==> src/rtl/saturn_rstk_exec_if.sv <==
// saturn_rstk_exec_if: signals between the return-stack execution stage and
// the surrounding core (decoder strobes, call-logic pushes, PC/C write-back
// requests and status flags).
// The master modport is the core/decoder side. The slave modport is the
// execution stage.
interface saturn_rstk_exec_if #(
  parameter int ADDR_W = 20
);
  // Decoder and control inputs to the stage
  logic              i_en_exec;
  logic              i_stalled;
  logic              i_ins_decoded;
  logic [ADDR_W-1:0] i_ins_addr;
  logic              i_direction;
  logic              i_ins_rtn;
  logic              i_set_xm;
  logic              i_set_carry;
  logic              i_carry_val;
  logic              i_ins_set_mode;
  logic              i_mode_dec;
  logic              i_ins_rstk_c;
  logic [ADDR_W-1:0] i_reg_c;
  logic              i_push_req;
  logic [ADDR_W-1:0] i_push_addr;

  // Results and status driven back to the core
  logic              o_busy;
  logic              o_done;
  logic              o_pc_load;
  logic [ADDR_W-1:0] o_pc_value;
  logic              o_c_load;
  logic [ADDR_W-1:0] o_c_value;
  logic              o_carry;
  logic              o_xm;
  logic              o_mode_dec;
  logic [4:0]        o_rstk_depth;
  logic              o_exec_error;
  logic [ADDR_W-1:0] o_err_addr;
  logic              o_rstk_ovf;
  logic              o_rstk_udf;

  modport master (
    output i_en_exec, i_stalled, i_ins_decoded, i_ins_addr, i_direction,
           i_ins_rtn, i_set_xm, i_set_carry, i_carry_val, i_ins_set_mode,
           i_mode_dec, i_ins_rstk_c, i_reg_c, i_push_req, i_push_addr,
    input  o_busy, o_done, o_pc_load, o_pc_value, o_c_load, o_c_value,
           o_carry, o_xm, o_mode_dec, o_rstk_depth, o_exec_error, o_err_addr,
           o_rstk_ovf, o_rstk_udf
  );

  modport slave (
    input  i_en_exec, i_stalled, i_ins_decoded, i_ins_addr, i_direction,
           i_ins_rtn, i_set_xm, i_set_carry, i_carry_val, i_ins_set_mode,
           i_mode_dec, i_ins_rstk_c, i_reg_c, i_push_req, i_push_addr,
    output o_busy, o_done, o_pc_load, o_pc_value, o_c_load, o_c_value,
           o_carry, o_xm, o_mode_dec, o_rstk_depth, o_exec_error, o_err_addr,
           o_rstk_ovf, o_rstk_udf
  );
endinterface

==> src/rtl/saturn_rstk_exec.sv <==
// saturn_rstk_exec: Saturn execution stage for the RTN family, SETHEX/SETDEC
// and RSTK=C / C=RSTK. It owns the circular hardware return stack and the
// XM, carry and decimal-mode status bits.
// Optional feature macro: SATURN_RSTK_STATUS_EN. When it is defined, sticky
// overflow/underflow flags are built. When it is undefined, those outputs
// are tied to 0.
// Reset is synchronous and active-low (i_reset).
module saturn_rstk_exec #(
  parameter int RSTK_DEPTH = 8,
  parameter int ADDR_W     = 20
) (
  input  logic              i_clk,
  input  logic              i_reset,
  saturn_rstk_exec_if.slave bus
);

  localparam int         PTR_W      = $clog2(RSTK_DEPTH);
  localparam logic [4:0] DEPTH_FULL = 5'(RSTK_DEPTH);

  typedef enum logic [1:0] {
    S_IDLE = 2'd0,
    S_EXEC = 2'd1,
    S_DONE = 2'd2
  } state_t;

  typedef enum logic [1:0] {
    OP_RTN    = 2'd0,
    OP_POP_C  = 2'd1,
    OP_PUSH_C = 2'd2
  } op_t;

  state_t            state_q, state_d;
  op_t               op_q, op_d;
  logic              set_xm_q, set_xm_d;
  logic              set_carry_q, set_carry_d;
  logic              carry_val_q, carry_val_d;
  logic [ADDR_W-1:0] operand_q, operand_d;

  logic [PTR_W-1:0]  ptr_q, ptr_d;
  logic [4:0]        depth_q, depth_d;

  logic              busy_q, busy_d;
  logic              done_q, done_d;
  logic              pc_load_q, pc_load_d;
  logic [ADDR_W-1:0] pc_value_q, pc_value_d;
  logic              c_load_q, c_load_d;
  logic [ADDR_W-1:0] c_value_q, c_value_d;
  logic              carry_q, carry_d;
  logic              xm_q, xm_d;
  logic              mode_dec_q, mode_dec_d;
  logic              exec_error_q, exec_error_d;
  logic [ADDR_W-1:0] err_addr_q, err_addr_d;

  logic              advance;
  logic [1:0]        op_count;
  logic              op_onehot;
  logic              push_en;
  logic [ADDR_W-1:0] push_data;
  logic              pop_en;
  logic              stack_full;
  logic              stack_empty;
  logic [ADDR_W-1:0] rd_data;
  logic [ADDR_W-1:0] pop_value;

  // Stack storage; ptr_q is the next free slot, so the top is ptr_q - 1.
  logic [ADDR_W-1:0] stack_mem [RSTK_DEPTH];

  assign advance     = bus.i_en_exec & ~bus.i_stalled;
  assign op_count    = {1'b0, bus.i_ins_rtn} + {1'b0, bus.i_ins_set_mode} +
                       {1'b0, bus.i_ins_rstk_c};
  assign op_onehot   = (op_count == 2'd1);
  assign stack_full  = (depth_q == DEPTH_FULL);
  assign stack_empty = (depth_q == 5'd0);
  assign rd_data     = stack_mem[ptr_q - PTR_W'(1)];
  // An empty-stack pop returns 0 instead of stale RAM contents.
  assign pop_value   = stack_empty ? '0 : rd_data;

  // Next-state and output decode. Everything holds unless the stage advances.
  always_comb begin
    state_d      = state_q;
    op_d         = op_q;
    set_xm_d     = set_xm_q;
    set_carry_d  = set_carry_q;
    carry_val_d  = carry_val_q;
    operand_d    = operand_q;
    busy_d       = busy_q;
    done_d       = done_q;
    pc_load_d    = pc_load_q;
    pc_value_d   = pc_value_q;
    c_load_d     = c_load_q;
    c_value_d    = c_value_q;
    carry_d      = carry_q;
    xm_d         = xm_q;
    mode_dec_d   = mode_dec_q;
    exec_error_d = exec_error_q;
    err_addr_d   = err_addr_q;
    push_en      = 1'b0;
    push_data    = bus.i_push_addr;
    pop_en       = 1'b0;

    if (advance) begin
      done_d       = 1'b0;
      pc_load_d    = 1'b0;
      c_load_d     = 1'b0;
      exec_error_d = 1'b0;

      case (state_q)
        S_IDLE: begin
          if (bus.i_ins_decoded) begin
            if (op_onehot) begin
              if (bus.i_ins_set_mode) begin
                // Mode switches complete in the accepting cycle.
                mode_dec_d = bus.i_mode_dec;
                done_d     = 1'b1;
              end else begin
                op_d        = bus.i_ins_rtn ? OP_RTN :
                              (bus.i_direction ? OP_POP_C : OP_PUSH_C);
                set_xm_d    = bus.i_set_xm;
                set_carry_d = bus.i_set_carry;
                carry_val_d = bus.i_carry_val;
                operand_d   = bus.i_reg_c;
                busy_d      = 1'b1;
                state_d     = S_EXEC;
              end
              // A call push colliding with a valid instruction is dropped.
              if (bus.i_push_req) begin
                exec_error_d = 1'b1;
                err_addr_d   = bus.i_push_addr;
              end
            end else begin
              // Malformed decode: report it. A colliding push is dropped too.
              exec_error_d = 1'b1;
              err_addr_d   = bus.i_ins_addr;
            end
          end else if (bus.i_push_req) begin
            push_en   = 1'b1;
            push_data = bus.i_push_addr;
          end
        end

        S_EXEC: begin
          if (op_q == OP_RTN) begin
            pop_en     = 1'b1;
            pc_value_d = pop_value;
            pc_load_d  = 1'b1;
            if (set_xm_q) begin
              xm_d = 1'b1;
            end
            if (set_carry_q) begin
              carry_d = carry_val_q;
            end
          end else if (op_q == OP_POP_C) begin
            pop_en    = 1'b1;
            c_value_d = pop_value;
            c_load_d  = 1'b1;
          end else begin
            push_en   = 1'b1;
            push_data = operand_q;
          end
          state_d = S_DONE;
          if (bus.i_ins_decoded) begin
            exec_error_d = 1'b1;
            err_addr_d   = bus.i_ins_addr;
          end else if (bus.i_push_req) begin
            exec_error_d = 1'b1;
            err_addr_d   = bus.i_push_addr;
          end
        end

        S_DONE: begin
          done_d  = 1'b1;
          busy_d  = 1'b0;
          state_d = S_IDLE;
          // Busy is still visible this cycle, so arrivals count as conflicts.
          if (bus.i_ins_decoded) begin
            exec_error_d = 1'b1;
            err_addr_d   = bus.i_ins_addr;
          end else if (bus.i_push_req) begin
            exec_error_d = 1'b1;
            err_addr_d   = bus.i_push_addr;
          end
        end

        default: begin
          busy_d  = 1'b0;
          state_d = S_IDLE;
        end
      endcase
    end
  end

  // Pointer and depth update. A full push wraps over the oldest entry.
  // An empty pop leaves both the pointer and the depth unchanged.
  always_comb begin
    ptr_d   = ptr_q;
    depth_d = depth_q;
    if (push_en) begin
      ptr_d = ptr_q + PTR_W'(1);
      if (!stack_full) begin
        depth_d = depth_q + 5'd1;
      end
    end else if (pop_en && !stack_empty) begin
      ptr_d   = ptr_q - PTR_W'(1);
      depth_d = depth_q - 5'd1;
    end
  end

  // FSM state register.
  always_ff @(posedge i_clk) begin
    if (!i_reset) begin
      state_q <= S_IDLE;
    end else begin
      state_q <= state_d;
    end
  end

  // Stack RAM write port. Contents are deliberately left out of reset.
  always_ff @(posedge i_clk) begin
    if (push_en) begin
      stack_mem[ptr_q] <= push_data;
    end
  end

  // Latched operands, stack bookkeeping and output registers.
  always_ff @(posedge i_clk) begin
    if (!i_reset) begin
      op_q         <= OP_RTN;
      set_xm_q     <= 1'b0;
      set_carry_q  <= 1'b0;
      carry_val_q  <= 1'b0;
      operand_q    <= '0;
      ptr_q        <= '0;
      depth_q      <= 5'd0;
      busy_q       <= 1'b0;
      done_q       <= 1'b0;
      pc_load_q    <= 1'b0;
      pc_value_q   <= '0;
      c_load_q     <= 1'b0;
      c_value_q    <= '0;
      carry_q      <= 1'b0;
      xm_q         <= 1'b0;
      mode_dec_q   <= 1'b0;
      exec_error_q <= 1'b0;
      err_addr_q   <= '0;
    end else begin
      op_q         <= op_d;
      set_xm_q     <= set_xm_d;
      set_carry_q  <= set_carry_d;
      carry_val_q  <= carry_val_d;
      operand_q    <= operand_d;
      ptr_q        <= ptr_d;
      depth_q      <= depth_d;
      busy_q       <= busy_d;
      done_q       <= done_d;
      pc_load_q    <= pc_load_d;
      pc_value_q   <= pc_value_d;
      c_load_q     <= c_load_d;
      c_value_q    <= c_value_d;
      carry_q      <= carry_d;
      xm_q         <= xm_d;
      mode_dec_q   <= mode_dec_d;
      exec_error_q <= exec_error_d;
      err_addr_q   <= err_addr_d;
    end
  end

`ifdef SATURN_RSTK_STATUS_EN
  logic ovf_q;
  logic udf_q;

  // Sticky overflow/underflow flags. Only reset clears them.
  always_ff @(posedge i_clk) begin
    if (!i_reset) begin
      ovf_q <= 1'b0;
      udf_q <= 1'b0;
    end else begin
      if (push_en && stack_full) begin
        ovf_q <= 1'b1;
      end
      if (pop_en && stack_empty) begin
        udf_q <= 1'b1;
      end
    end
  end

  assign bus.o_rstk_ovf = ovf_q;
  assign bus.o_rstk_udf = udf_q;
`else
  assign bus.o_rstk_ovf = 1'b0;
  assign bus.o_rstk_udf = 1'b0;
`endif

  assign bus.o_busy       = busy_q;
  assign bus.o_done       = done_q;
  assign bus.o_pc_load    = pc_load_q;
  assign bus.o_pc_value   = pc_value_q;
  assign bus.o_c_load     = c_load_q;
  assign bus.o_c_value    = c_value_q;
  assign bus.o_carry      = carry_q;
  assign bus.o_xm         = xm_q;
  assign bus.o_mode_dec   = mode_dec_q;
  assign bus.o_rstk_depth = depth_q;
  assign bus.o_exec_error = exec_error_q;
  assign bus.o_err_addr   = err_addr_q;

endmodule

==> src/flat_wrapper.sv <==
// flat-port wrapper written by rule: the top's interface ports become plain ports
module saturn_rstk_exec_flat 
#(
  parameter int RSTK_DEPTH = 8,
  parameter int ADDR_W     = 20
)
  (i_clk, i_reset, bus_i_en_exec, bus_i_stalled, bus_i_ins_decoded, bus_i_ins_addr, bus_i_direction, bus_i_ins_rtn, bus_i_set_xm, bus_i_set_carry, bus_i_carry_val, bus_i_ins_set_mode, bus_i_mode_dec, bus_i_ins_rstk_c, bus_i_reg_c, bus_i_push_req, bus_i_push_addr, bus_o_busy, bus_o_done, bus_o_pc_load, bus_o_pc_value, bus_o_c_load, bus_o_c_value, bus_o_carry, bus_o_xm, bus_o_mode_dec, bus_o_rstk_depth, bus_o_exec_error, bus_o_err_addr, bus_o_rstk_ovf, bus_o_rstk_udf);
  saturn_rstk_exec_if #(.ADDR_W(ADDR_W)) bus_i ();
  input  logic i_clk;
  input  logic i_reset;
  input wire logic [$bits(bus_i.i_en_exec)-1:0] bus_i_en_exec;
  input wire logic [$bits(bus_i.i_stalled)-1:0] bus_i_stalled;
  input wire logic [$bits(bus_i.i_ins_decoded)-1:0] bus_i_ins_decoded;
  input wire logic [$bits(bus_i.i_ins_addr)-1:0] bus_i_ins_addr;
  input wire logic [$bits(bus_i.i_direction)-1:0] bus_i_direction;
  input wire logic [$bits(bus_i.i_ins_rtn)-1:0] bus_i_ins_rtn;
  input wire logic [$bits(bus_i.i_set_xm)-1:0] bus_i_set_xm;
  input wire logic [$bits(bus_i.i_set_carry)-1:0] bus_i_set_carry;
  input wire logic [$bits(bus_i.i_carry_val)-1:0] bus_i_carry_val;
  input wire logic [$bits(bus_i.i_ins_set_mode)-1:0] bus_i_ins_set_mode;
  input wire logic [$bits(bus_i.i_mode_dec)-1:0] bus_i_mode_dec;
  input wire logic [$bits(bus_i.i_ins_rstk_c)-1:0] bus_i_ins_rstk_c;
  input wire logic [$bits(bus_i.i_reg_c)-1:0] bus_i_reg_c;
  input wire logic [$bits(bus_i.i_push_req)-1:0] bus_i_push_req;
  input wire logic [$bits(bus_i.i_push_addr)-1:0] bus_i_push_addr;
  output wire logic [$bits(bus_i.o_busy)-1:0] bus_o_busy;
  output wire logic [$bits(bus_i.o_done)-1:0] bus_o_done;
  output wire logic [$bits(bus_i.o_pc_load)-1:0] bus_o_pc_load;
  output wire logic [$bits(bus_i.o_pc_value)-1:0] bus_o_pc_value;
  output wire logic [$bits(bus_i.o_c_load)-1:0] bus_o_c_load;
  output wire logic [$bits(bus_i.o_c_value)-1:0] bus_o_c_value;
  output wire logic [$bits(bus_i.o_carry)-1:0] bus_o_carry;
  output wire logic [$bits(bus_i.o_xm)-1:0] bus_o_xm;
  output wire logic [$bits(bus_i.o_mode_dec)-1:0] bus_o_mode_dec;
  output wire logic [$bits(bus_i.o_rstk_depth)-1:0] bus_o_rstk_depth;
  output wire logic [$bits(bus_i.o_exec_error)-1:0] bus_o_exec_error;
  output wire logic [$bits(bus_i.o_err_addr)-1:0] bus_o_err_addr;
  output wire logic [$bits(bus_i.o_rstk_ovf)-1:0] bus_o_rstk_ovf;
  output wire logic [$bits(bus_i.o_rstk_udf)-1:0] bus_o_rstk_udf;
  assign bus_i.i_en_exec = bus_i_en_exec;
  assign bus_i.i_stalled = bus_i_stalled;
  assign bus_i.i_ins_decoded = bus_i_ins_decoded;
  assign bus_i.i_ins_addr = bus_i_ins_addr;
  assign bus_i.i_direction = bus_i_direction;
  assign bus_i.i_ins_rtn = bus_i_ins_rtn;
  assign bus_i.i_set_xm = bus_i_set_xm;
  assign bus_i.i_set_carry = bus_i_set_carry;
  assign bus_i.i_carry_val = bus_i_carry_val;
  assign bus_i.i_ins_set_mode = bus_i_ins_set_mode;
  assign bus_i.i_mode_dec = bus_i_mode_dec;
  assign bus_i.i_ins_rstk_c = bus_i_ins_rstk_c;
  assign bus_i.i_reg_c = bus_i_reg_c;
  assign bus_i.i_push_req = bus_i_push_req;
  assign bus_i.i_push_addr = bus_i_push_addr;
  assign bus_o_busy = bus_i.o_busy;
  assign bus_o_done = bus_i.o_done;
  assign bus_o_pc_load = bus_i.o_pc_load;
  assign bus_o_pc_value = bus_i.o_pc_value;
  assign bus_o_c_load = bus_i.o_c_load;
  assign bus_o_c_value = bus_i.o_c_value;
  assign bus_o_carry = bus_i.o_carry;
  assign bus_o_xm = bus_i.o_xm;
  assign bus_o_mode_dec = bus_i.o_mode_dec;
  assign bus_o_rstk_depth = bus_i.o_rstk_depth;
  assign bus_o_exec_error = bus_i.o_exec_error;
  assign bus_o_err_addr = bus_i.o_err_addr;
  assign bus_o_rstk_ovf = bus_i.o_rstk_ovf;
  assign bus_o_rstk_udf = bus_i.o_rstk_udf;
  saturn_rstk_exec #(.RSTK_DEPTH(RSTK_DEPTH), .ADDR_W(ADDR_W)) u_core (.i_clk(i_clk), .i_reset(i_reset), .bus(bus_i));
endmodule
==> config.mk <==
export PLATFORM = asap7
export DESIGN_NAME = saturn_rstk_exec_flat
export DESIGN_NICKNAME = d
export VERILOG_FILES = /design/src/rtl/saturn_rstk_exec_if.sv /design/src/rtl/saturn_rstk_exec.sv /design/src/flat_wrapper.sv
export SDC_FILE = /design/constraint.sdc
export NUM_CORES = 1
export LEC_CHECK = 0
export BUFFER_PORTS_ARGS = -buffer_cell BUFx3_ASAP7_75t_R
export CAP_MARGIN = 20
export CORE_MARGIN = 2
export CORE_UTILIZATION = 25
export CORNER = TC
export DETAILED_ROUTE_END_ITERATION = 10
export HOLD_SLACK_MARGIN = 6.0
export RECOVER_POWER = 50
export SLEW_MARGIN = 20
export SYNTH_ARGS = -nofsm -noshare
export SYNTH_HDL_FRONTEND = slang
export SYNTH_SLANG_ARGS = --single-unit
==> constraint.sdc <==
# times in ps, capacitances in fF
create_clock -name i_clk -period 363 [get_ports i_clk]
set_input_delay 18.15 -clock i_clk [delete_from_list [all_inputs] [get_ports i_clk]]
set_output_delay 18.15 -clock i_clk [all_outputs]
set_load 1 [all_outputs]
==> run metrics, run 1 <==
outcome=finished clean; Clock Pin Slew Worst Setup and Hold Paths=about 19 ps; Synth Instances=around 1400; commonest non-fill, non-tap cell in the layout=NAND2x1; area grow syn2layout=20.03%; die width=between 30 and 40 um; switching pwr=between 0.0004 and 0.0005 W; DR iter-0 viols=around 290; TNS Setup=0 ps; Pleak=200.1 nW; Die Y=approximately 30 um; Core Area=around 690 um2; CP arrival=about 420 ps; DR pass1 iterations=5; post-synthesis sequential area ratio=a little over two fifths; Worst Hold Launch=bus_i_set_carry; hold depth=5; Sw Ratio=between 20% and 30%; count of different cell masters after synthesis=32; Port Buffers=between 100 and 150; sequential share of power=50.1%; most frequent cells in the layout=NAND2x1 (289), BUFx2 (288), DFFHQNx1 (262); FMAX=around 2900 MHz; Min Hold Slack=10.12 ps; largest net degree at the start of global routing=between 80 and 90; complex-gate fraction of the synthesized area=about a quarter; power share of the clock group=between 30% and 40%; final hold vios=0; worst setup path class=flop to flop; XOR/XNOR Fraction of Synth Area=less than 1%; first-pass GRT wire length=between 6000 and 7000 um; CP Capture Type=flop; worst slew pin tran=approximately 180 ps; maximum VDD drop=approximately 4600 uV; Net count, final=about 1700; H-tree Lvls=1; setup repair bufs after CTS=0; RSZ-0062 raised after global routing=no; synthesized area=around 180 um2; Post-Route WL=roughly 4200 um; worst rel slew slack=roughly 43%; fin. max-slew vios=0; Reg2Reg Setup Slack=roughly 17 ps; number of synthesized register bits=263; Ant. Diodes=0; DRC errors left=0; proportion of layout cells with a drive suffix above 1=a little over two fifths; PwrDens=around 9300 mW/mm2; GRT Total Usage=under 10%; simple-gate portion of the synthesized area=between 20% and 30%; largest family of logic cells by synthesized area=compound AO/OA/AOI/OAI gates; TritonCTS clock tree=built; Worst EP required=433 ps; Cell Rows=a little under 100; Max Cap Violations=0; adder-cell share of the synthesized area=less than 1%; WL/cell=2.160 um; Hold/Removal Path Class=input pin to flop; total CTS buffers=17; Cell Int Power=around 0.0015 W; DR vias/cell=between 6 and 7; reg2reg end=u_core.stack_mem[4][11]; GPL Wtd Cong=0.5417; setup violators final=0; grt ovf=0; vias in the first global route=about 12000; Synth Warn #=1; worst r2r path cells=6; Initial Utilization=~25%; # IOs=149; hold endpoint=u_core.set_carry_q; via count=12858; crit path time final=~350 ps; Worst-Skew Late Latency=~90 ps; skew final=11.01 ps; Mapped Avg Cell Area=0.1284 um2; Longest Clk Path Bufs=3; crit share post-route=between 90% and 100%; CP max FO=roughly 40; die area=approximately 930 um2; ANT nets after route=0; r2r startpoint=u_core.state_q[1]; post-DP HPWL=just under 3000 um; power share of the combinational group=between 10% and 20%; Root Driver=BUFx8; Startpoint Class=flop; CTS sink count=263
==> critical path, stage by stage (launching register included) <==
cell      delay, ps
DFFHQNx1         65
INVx2            12
OR5x1            50
BUFx2            78
NOR2x1           23
AO21x1           45
OA21x2           36
==> layout make-up <==
class / instances / area, um2
Fill cell: 3021 / 481.7
Multi-Input combinational cell: 834 / 83.24
Sequential cell: 263 / 76.72
Timing Repair Buffer: 382 / 29.92
Inverter: 171 / 7.509
Tap cell: 243 / 7.086
Clock buffer: 26 / 6.386
Clock inverter: 4 / 0.3937
Tie cell: 2 / 0.08748
==> sequential cells by signal (all words and copies together), names as in the netlist, 2 cells and up <==
signal / flops
u_core.bus.o_c_value: 20
u_core.bus.o_err_addr: 20
u_core.bus.o_pc_value: 20
u_core.bus.o_rstk_depth: 5
u_core.op_q: 2
u_core.operand_q: 20
u_core.ptr_q: 3
u_core.stack_mem: 160
u_core.state_q: 2
==> worst max-delay path by stage <==
stage | from | endpoint | slack (ps) | cells after the start
floorplan | u_core.state_q[1] | u_core.bus.o_rstk_depth[4] | 2 | 10
global placement | u_core.state_q[1] | u_core.bus.o_rstk_depth[4] | 25 | 8
detailed placement | u_core.state_q[1] | u_core.bus.o_rstk_depth[3] | 21 | 8
CTS | u_core.state_q[1] | u_core.bus.o_err_addr[11] | 21 | 8
global route | u_core.state_q[1] | u_core.stack_mem[4][9] | 6 | 6
finish | u_core.state_q[1] | u_core.stack_mem[4][11] | 17 | 6
==> Yosys cell counts, drive strengths merged <==
master	number	area [um2]
AND3	54	4.724
INV	171	7.509
AND5	6	0.6998
NOR2	28	2.449
AOI21	4	0.4666
OAI21	7	0.8165
OR4	6	0.6124
AO211	1	0.2333
DFFHQN	263	76.69
OR5	3	0.3499
AND2	14	1.283
AO21	29	2.537
AO22	40	5.249
BUF	102	8.588
OA211	106	12.36
OA21	171	17.45
NAND2	289	25.28
AO221	19	2.770
AOI221	1	0.2041
XNOR2	6	0.9623
XOR2	1	0.1604
TIELO	1	0.04374
AO32	1	0.1166
OR3	44	3.849
OR2	1	0.08748
FA	2	0.4082
NAND3	1	0.1604
==> repair_timing <==
| item | 4_1_cts | 5_1_grt |
|---|---|---|
| hold buffers | 203 | 0 |
| resized for setup | 0 | 0 |
| endpoints found under the hold margin | 221 | 0 |
==> logic make-up (layout without fill, tap and decap cells) <==
family | Yosys count | count (layout)
simple gates | 446 | 446
compound gates | 379 | 379
buf+inv | 273 | 583
flops | 263 | 263
xor+xnor | 7 | 7
fa+ha+maj | 2 | 2
other cells | 1 | 2
==> per-stage QoR <==
| step | setup slack [ps] | util (%) | cell area (um2) | total power, W | instances |
|---|---|---|---|---|---|
| 5_1_grt | 6.313 | 30.50 | 211.3 | 0.002024 | 1925 |
| 2_1_floorplan | 1.822 | - | 176.1 | 0.001226 | 1372 |
| 4_1_cts | 20.89 | 30.68 | 212.6 | 0.001983 | 1925 |
| 3_5_place_dp | 21.35 | 27.56 | 191.0 | 0.001282 | 1692 |
| 3_3_place_gp | 24.94 | 27.56 | 191.0 | 0.001280 | 1692 |
| 6_report | 16.67 | 30.50 | 211.3 | 0.001970 | 1925 |
==> power by group through the flow <==
stage	Sequential [W]	Clock [W]	Combinational [W]
finish	0.000988	0.000685	0.000297
global route	0.000990	0.000720	0.000314
CTS	0.000989	0.000694	0.000300
detailed placement	0.00102	0	0.000267
global placement	0.00101	0	0.000265
floorplan	0.00101	0	0.000215
==> metal layers <==
| metal | wire, um | track usage, % | part of all wire [%] | vias to the layer above |
|---|---|---|---|---|
| M1 | - | - | - | 5148 |
| M6 | 0 | 0 | 0 | 0 |
| M3 | 1763 | 9.312 | 42 | 646 |
| M2 | 1918 | 13.41 | 46 | 6995 |
| M7 | 0 | 0 | 0 | - |
| M4 | 383 | 1.844 | 9.2 | 69 |
| M5 | 92 | 0.8448 | 2.2 | 0 |
(Power assumes the default switching activity.)
==> inputs of run 2 (changes only) <==
--- a/config.mk
+++ b/config.mk
@@ -7,11 +7,14 @@
 export LEC_CHECK = 0
 export BUFFER_PORTS_ARGS = -buffer_cell BUFx3_ASAP7_75t_R
 export CAP_MARGIN = 20
+export CELL_PAD_IN_SITES_DETAIL_PLACEMENT = 1
+export CELL_PAD_IN_SITES_GLOBAL_PLACEMENT = 1
 export CORE_MARGIN = 2
 export CORE_UTILIZATION = 25
 export CORNER = TC
 export DETAILED_ROUTE_END_ITERATION = 10
 export HOLD_SLACK_MARGIN = 6.0
+export PLACE_DENSITY_LB_ADDON = 0.1
 export RECOVER_POWER = 50
 export SLEW_MARGIN = 20
 export SYNTH_ARGS = -nofsm -noshare
==> run 2 against run 1 <==
Net effect:
- wire length up 12%
- hold slack better by 1.2 ps
- clock skew down 2.1 ps
- critical endpoint is now u_core.bus.o_rstk_depth[4]
- highest routed layer unchanged
- non-clock buffer count up 18
- largest cell class unchanged
- design area up 1.0%
- power up 2.4%
- sequential share of layout area down 0.37 points
==> run metrics, run 2 (synthesis gave the netlist of run 1 again) <==
Core Area=between 600 and 700 um2; total CTS buffers=18; Non-Filler Instances=approximately 1900; Worst-Skew Late Latency=around 90 ps; GPL Wtd Cong=~0.53; DR vias/cell=6.636; Net count, final=1766; grt ovf=0; DR pass1 iterations=4; M3 wire length=1891 um; fin. max-slew vios=0; Biggest register=u_core.stack_mem; largest delay contributor family on the critical path=simple AND/OR/NAND/NOR gates; Pleak=a little over 200 nW; outcome=finished clean; TritonCTS clock tree=built; CP peak stage delay=66 ps; most frequent cells in the layout=BUFx2 (298), NAND2x1 (289), DFFHQNx1 (262); Worst Hold Launch=bus_i_reg_c[7]; proportion of layout cells with a drive suffix above 1=between 40% and 50%; CP max-delay cell=DFFHQNx1; CP startpoint=u_core.state_q[1]; CP max FO=11; first-pass GRT wire length=roughly 7000 um; skew final=around 8.9 ps; Ant. Diodes=0; worst slew pin tran=177.8 ps; worst setup path class=flop to flop; GRT Total Usage=under 10%; TNS Setup=0 ps; Longest Clk Path Bufs=3; Cell Rows=97; PwrDens=about 9400 mW/mm2; multi-input logic area=83.24 um2; Post-Route WL=roughly 4700 um; Worst EP required=around 440 ps; commonest non-fill, non-tap cell in the layout=BUFx2; r2r startpoint=u_core.state_q[1]; die width=roughly 31 um; Startpoint Class=flop; CTS sink count=between 200 and 300; worst rel slew slack=between 40 and 50%; largest net degree at the start of global routing=between 90 and 100; M2 Wirelength=2332 um; vias in the first global route=about 12000; DR iter-0 viols=221; routed wl M4=between 300 and 400 um; setup violators final=0; crit path time final=around 350 ps; Clock Pin Slew Worst Setup and Hold Paths=~17 ps; Max Cap Violations=0; FF/Latch Area=76.72 um2; via count=around 13000; # IOs=149; area grow syn2layout=21.27%; CP Capture Type=flop; post-DP HPWL=between 3000 and 4000 um; # fillers=between 3000 and 4000; H-tree Lvls=1; Hold/Removal Path Class=input pin to flop; Initial Utilization=about a quarter; maximum VDD drop=a little under 4000 uV; Crit path buffers/inverters=0; CP arrival=around 430 ps; Root Driver=BUFx8; post-CTS sizing=0; DRC errors left=0; ANT nets after route=0; crit share post-route=between 90% and 100%; final hold vios=0; critical path, cell by cell=NAND2x1, OR5x1, AND2x4, FAx1, AND5x1, AO21x1, AND3x1, OA21x2; die area=approximately 930 um2; Largest register FFs=160; WL/cell=between 2 and 2.5 um; Port Buffers=146; Die Y=between 30 and 40 um; placed cells=approximately 1700; FMAX=between 2000 and 3000 MHz
==> run 2: cell types whose count changed in the layout (fill, tap and decap cells not counted) <==
cell	change
BUFx3	+4
INVx8	-1
INVx5	-1
BUFx2	+10
BUFx16f	+2
BUFx6f	+3
BUFx4f	+2
BUFx24	+1
BUFx10	-2
==> run 2: worst reg2reg max path, stage by stage, from the launching register on <==
cell	delay (ps)
DFFHQNx1	66
NAND2x1	22
OR5x1	56
AND2x4	31
FAx1	44
AND5x1	50
AO21x1	22
AND3x1	26
OA21x2	21
==> run 2: worst paths after layout <==
path / depth (start not counted) / end / slack (ps)
setup reg to reg: 8 / u_core.bus.o_rstk_depth[4] / 14
setup / recovery: 8 / u_core.bus.o_rstk_depth[4] / 14
hold / removal: 5 / u_core.operand_q[7] / 11
hold reg to reg: 2 / u_core.stack_mem[1][0] / 66
==> run 2: per-layer routing <==
layer	vias to the layer above	part of all wire (%)	GRT usage, %
M4	80	7.2	2.210
M5	0	2.4	0.9927
M2	7199	50	15.56
M6	0	0	0
M1	5185	-	-
M3	429	40	10.18
M7	-	0	0
==> run 2: final cells by class <==
class,count,share of cell area (%)
Multi-Input combinational cell,834,38.99
Sequential cell,263,35.93
Timing Repair Buffer,400,14.80
Inverter,171,3.517
Clock buffer,28,3.332
Tap cell,243,3.319
Clock inverter,2,0.06829
Tie cell,2,0.04097
==> run 2: through the flow <==
step           setup WS [ps]  instance area (um2)  total power, W  util [%]  hold WS (ps)
2_1_floorplan          1.822                176.1        0.001226         -         34.22
3_3_place_gp           9.459                191.8        0.001282     27.68         52.66
6_report               14.25                213.5        0.002017     30.81         11.31
5_1_grt              -0.3683                213.5        0.002081     30.81         6.682
4_1_cts                9.264                214.6        0.002044     30.97         6.902
3_5_place_dp           7.382                191.8        0.001283     27.68         52.81
==> run 2: repair_timing <==
| action | CTS | global route |
|---|---|---|
| hold buffers | 214 | 0 |
| setup buffers | 0 | 2 |
| setup endpoints to repair | 0 | 2 |
| endpoints found under the hold margin | 221 | 0 |
==> run 2: report_power, final <==
| group | internal, W | switching (W) | total [W] |
|---|---|---|---|
| sequential | 0.000944 | 0.0000444 | 0.000988 |
| combinational | 0.000175 | 0.000123 | 0.000298 |
| clock | 0.000408 | 0.000323 | 0.000731 |
==> inputs of run 3 (changes only) <==
--- a/config.mk
+++ b/config.mk
@@ -5,6 +5,7 @@
 export SDC_FILE = /design/constraint.sdc
 export NUM_CORES = 1
 export LEC_CHECK = 0
+export ABC_AREA = 1
 export BUFFER_PORTS_ARGS = -buffer_cell BUFx3_ASAP7_75t_R
 export CAP_MARGIN = 20
 export CELL_PAD_IN_SITES_DETAIL_PLACEMENT = 1
==> run 3 against run 2 <==
Net effect:
- die area is 3.1% higher
- cell count is 5.9% higher
- wire length is 12% higher
- largest cell class unchanged
- combinational power is 22% higher
==> run metrics, run 3 <==
top layer in use=M5; Max Cap Violations=0; die width=just over 30 um; count of different cell masters after synthesis=30; Root Driver=BUFx8; hold endpoint=u_core.stack_mem[0][1]; crit share post-route=95.97%; WL/cell=2.556 um; DR pass1 iterations=4; CP max FO=40; FFs w/ async S/R, synth=0%; M2 Wirelength=~2300 um; CP max-delay cell=DFFHQNx1; GPL Wtd Cong=between 0.5 and 0.6; Pleak=219.8 nW; DRC errors left=0; ANT nets after route=0; Ant. Diodes=0; Startpoint Class=flop; Cell Rows=99; most frequent cells after synthesis=DFFHQNx1 (263), NOR2x1 (184), INVx1 (155); worst rel slew slack=57.04%; first-pass GRT wire length=approximately 7800 um; Port Buffers=roughly 150; GRT Total Usage=between 6 and 7%; Die Y=between 30 and 40 um; area grow syn2layout=23.57%; Net count, final=~1900; RSZ-0062 raised after global routing=no; largest delay contributor family on the critical path=buffers and inverters; worst r2r path cells=12; CTS sink count=263; Synth Warn #=1; post-synthesis sequential area ratio=42.08%; dominant cell type by area after synthesis=DFFHQNx1; FMAX=between 2000 and 3000 MHz; # IOs=149; Largest register FFs=160; Mapped Avg Cell Area=between 0.1 and 0.15 um2; Post-Route WL=about 5300 um; TritonCTS clock tree=built; reg2reg end=u_core.bus.o_err_addr[13]; top-count cell post-synth=DFFHQNx1; most frequent cells in the layout=BUFx2 (357), DFFHQNx1 (262), NOR2x1 (184); M3 wire length=between 2000 and 3000 um; largest net degree at the start of global routing=54; Longest Clk Path Bufs=3; largest cells by area after synthesis=DFFHQNx1 (42%), NOR2x1 (8.8%), OAI21x1 (7.2%), AO21x1 (6.6%), NAND2x1 (6.2%); worst setup path class=flop to flop; fin. max-slew vios=0; routed wl M4=between 200 and 300 um; CP arrival=between 400 and 500 ps; Worst-Skew Late Latency=between 90 and 100 ps; maximum VDD drop=4268 uV; worst slew pin tran=~140 ps; via count=about 13000; crit path time final=between 300 and 400 ps; grt ovf=0; total CTS buffers=18; DR iter-0 viols=~140; skew final=just over 10 ps; setup violators final=0; CP Capture Type=flop; Initial Utilization=around a quarter; Core Area=between 700 and 800 um2; Core Util, Final=between 30% and 40%; CP peak stage delay=roughly 55 ps; top_reg_cell synth=DFFHQNx1; Hold/Removal Path Class=input pin to flop; area share of the leading cell type in the synthesized netlist=roughly 42%; final hold vios=0; proportion of layout cells with a drive suffix above 1=a little under two fifths; outcome=finished clean; Worst EP required=436 ps; Crit path buffers/inverters=5; DR vias/cell=roughly 6.5; r2r startpoint=u_core.state_q[0]; synthesized area=~180 um2; die area=slightly below 0.001 mm2; H-tree Lvls=1; critical path, cell by cell=BUFx3, AND2x4, NOR2x1, AOI21x1, BUFx8, NAND2x1, OAI21x1, BUFx2, NOR2x1, BUFx2, NOR2x1, BUFx2; number of synthesized register bits=around 260; vias in the first global route=around 13000; post-DP HPWL=about 3600 um; PwrDens=around 9300 mW/mm2; Worst Hold Launch=bus_i_push_addr[1]; Synth Instances=roughly 1400; Reg2Reg Setup Slack=15 ps; Clock Pin Slew Worst Setup and Hold Paths=~16 ps; TNS Setup=0 ps; hold depth=4; commonest non-fill, non-tap cell in the layout=BUFx2; Biggest register=u_core.stack_mem
run 3: changes by cell type in the layout (fill, tap and decap cells not counted), moves of 70 or more:
cell     change
AO21x1     +109
NAND2x1    -159
NOR2x1     +156
OA211x2    -106
OA21x2      -70
OAI21x1    +105
run 3: power breakdown:
group	leakage [nW]	internal (W)	switching, W
Combinational	152	0.000180	0.000183
Clock	10.6	0.000387	0.000326
Sequential	57.5	0.000962	0.0000496
Total	220	0.00153	0.000558
run 3: tightest hold or removal path: stages:
cell	delay, ps
BUFx3	16
OAI21x1	22
INVx1	25
AO21x1	27
run 3: timing repair:
| action | CTS | global route |
|---|---|---|
| hold buffers | 268 | 0 |
| resized for setup | 0 | 2 |
| setup endpoints to repair | 0 | 8 |
| endpoints found under the hold margin | 196 | 0 |
| setup buffers | 0 | 0 |
run 3: stage by stage:
step	instance area, um2	cells	hold slack, ps	setup slack (ps)	total power (W)
global placement	200.1	1758	42.77	31.09	0.001361
CTS	226.6	2057	7.132	13.95	0.002115
floorplan	182.3	1412	25.46	35.88	0.001282
global route	225.2	2057	9.049	1.842	0.002155
detailed placement	200.1	1758	43.51	29.70	0.001362
finish	225.2	2057	8.842	14.62	0.002088
run 3: logic make-up (layout without fill, tap and decap cells):
kind of cell	count (synthesis)	count (layout)	share of synthesized area, %
and+or+nand+nor	386	386	18.91
buffers and inverters	253	650	8.063
DFF	263	263	42.08
xor gates and xnor gates	3	3	0.2640
AOI/OAI and AO/OA	503	503	30.44
adders and majority gates	2	2	0.2240
other	1	2	0.02400
run 3: area by class of cell:
class,instances,area [um2]
fillers,4092,495.0
multi-input cells,894,90.78
flip-flops and latches,263,76.71
repair buffers,462,36.46
well taps,248,7.232
inverters,157,6.955
clock buffers,29,6.823
clock inverters,2,0.1895
tie cells,2,0.08748
run 3: worst max path at each step:
stage          slack (ps)                         end         startpoint  cells past startpoint
3_5_place_dp           30  u_core.bus.o_rstk_depth[3]  u_core.state_q[1]                      9
3_3_place_gp           31  u_core.bus.o_rstk_depth[3]  u_core.state_q[1]                      9
5_1_grt                 2   u_core.bus.o_err_addr[13]  u_core.state_q[0]                     12
2_1_floorplan          36  u_core.bus.o_rstk_depth[4]  u_core.state_q[1]                     12
4_1_cts                14   u_core.bus.o_err_addr[13]  u_core.state_q[1]                     11
6_report               15   u_core.bus.o_err_addr[13]  u_core.state_q[0]                     12
run 3: per-layer routing:
layer,up-vias,GRT usage (%)
M1,5356,-
M2,7452,15.12
M3,363,13.28
M4,107,1.819
M5,0,1.259
M6,0,0
M7,-,0
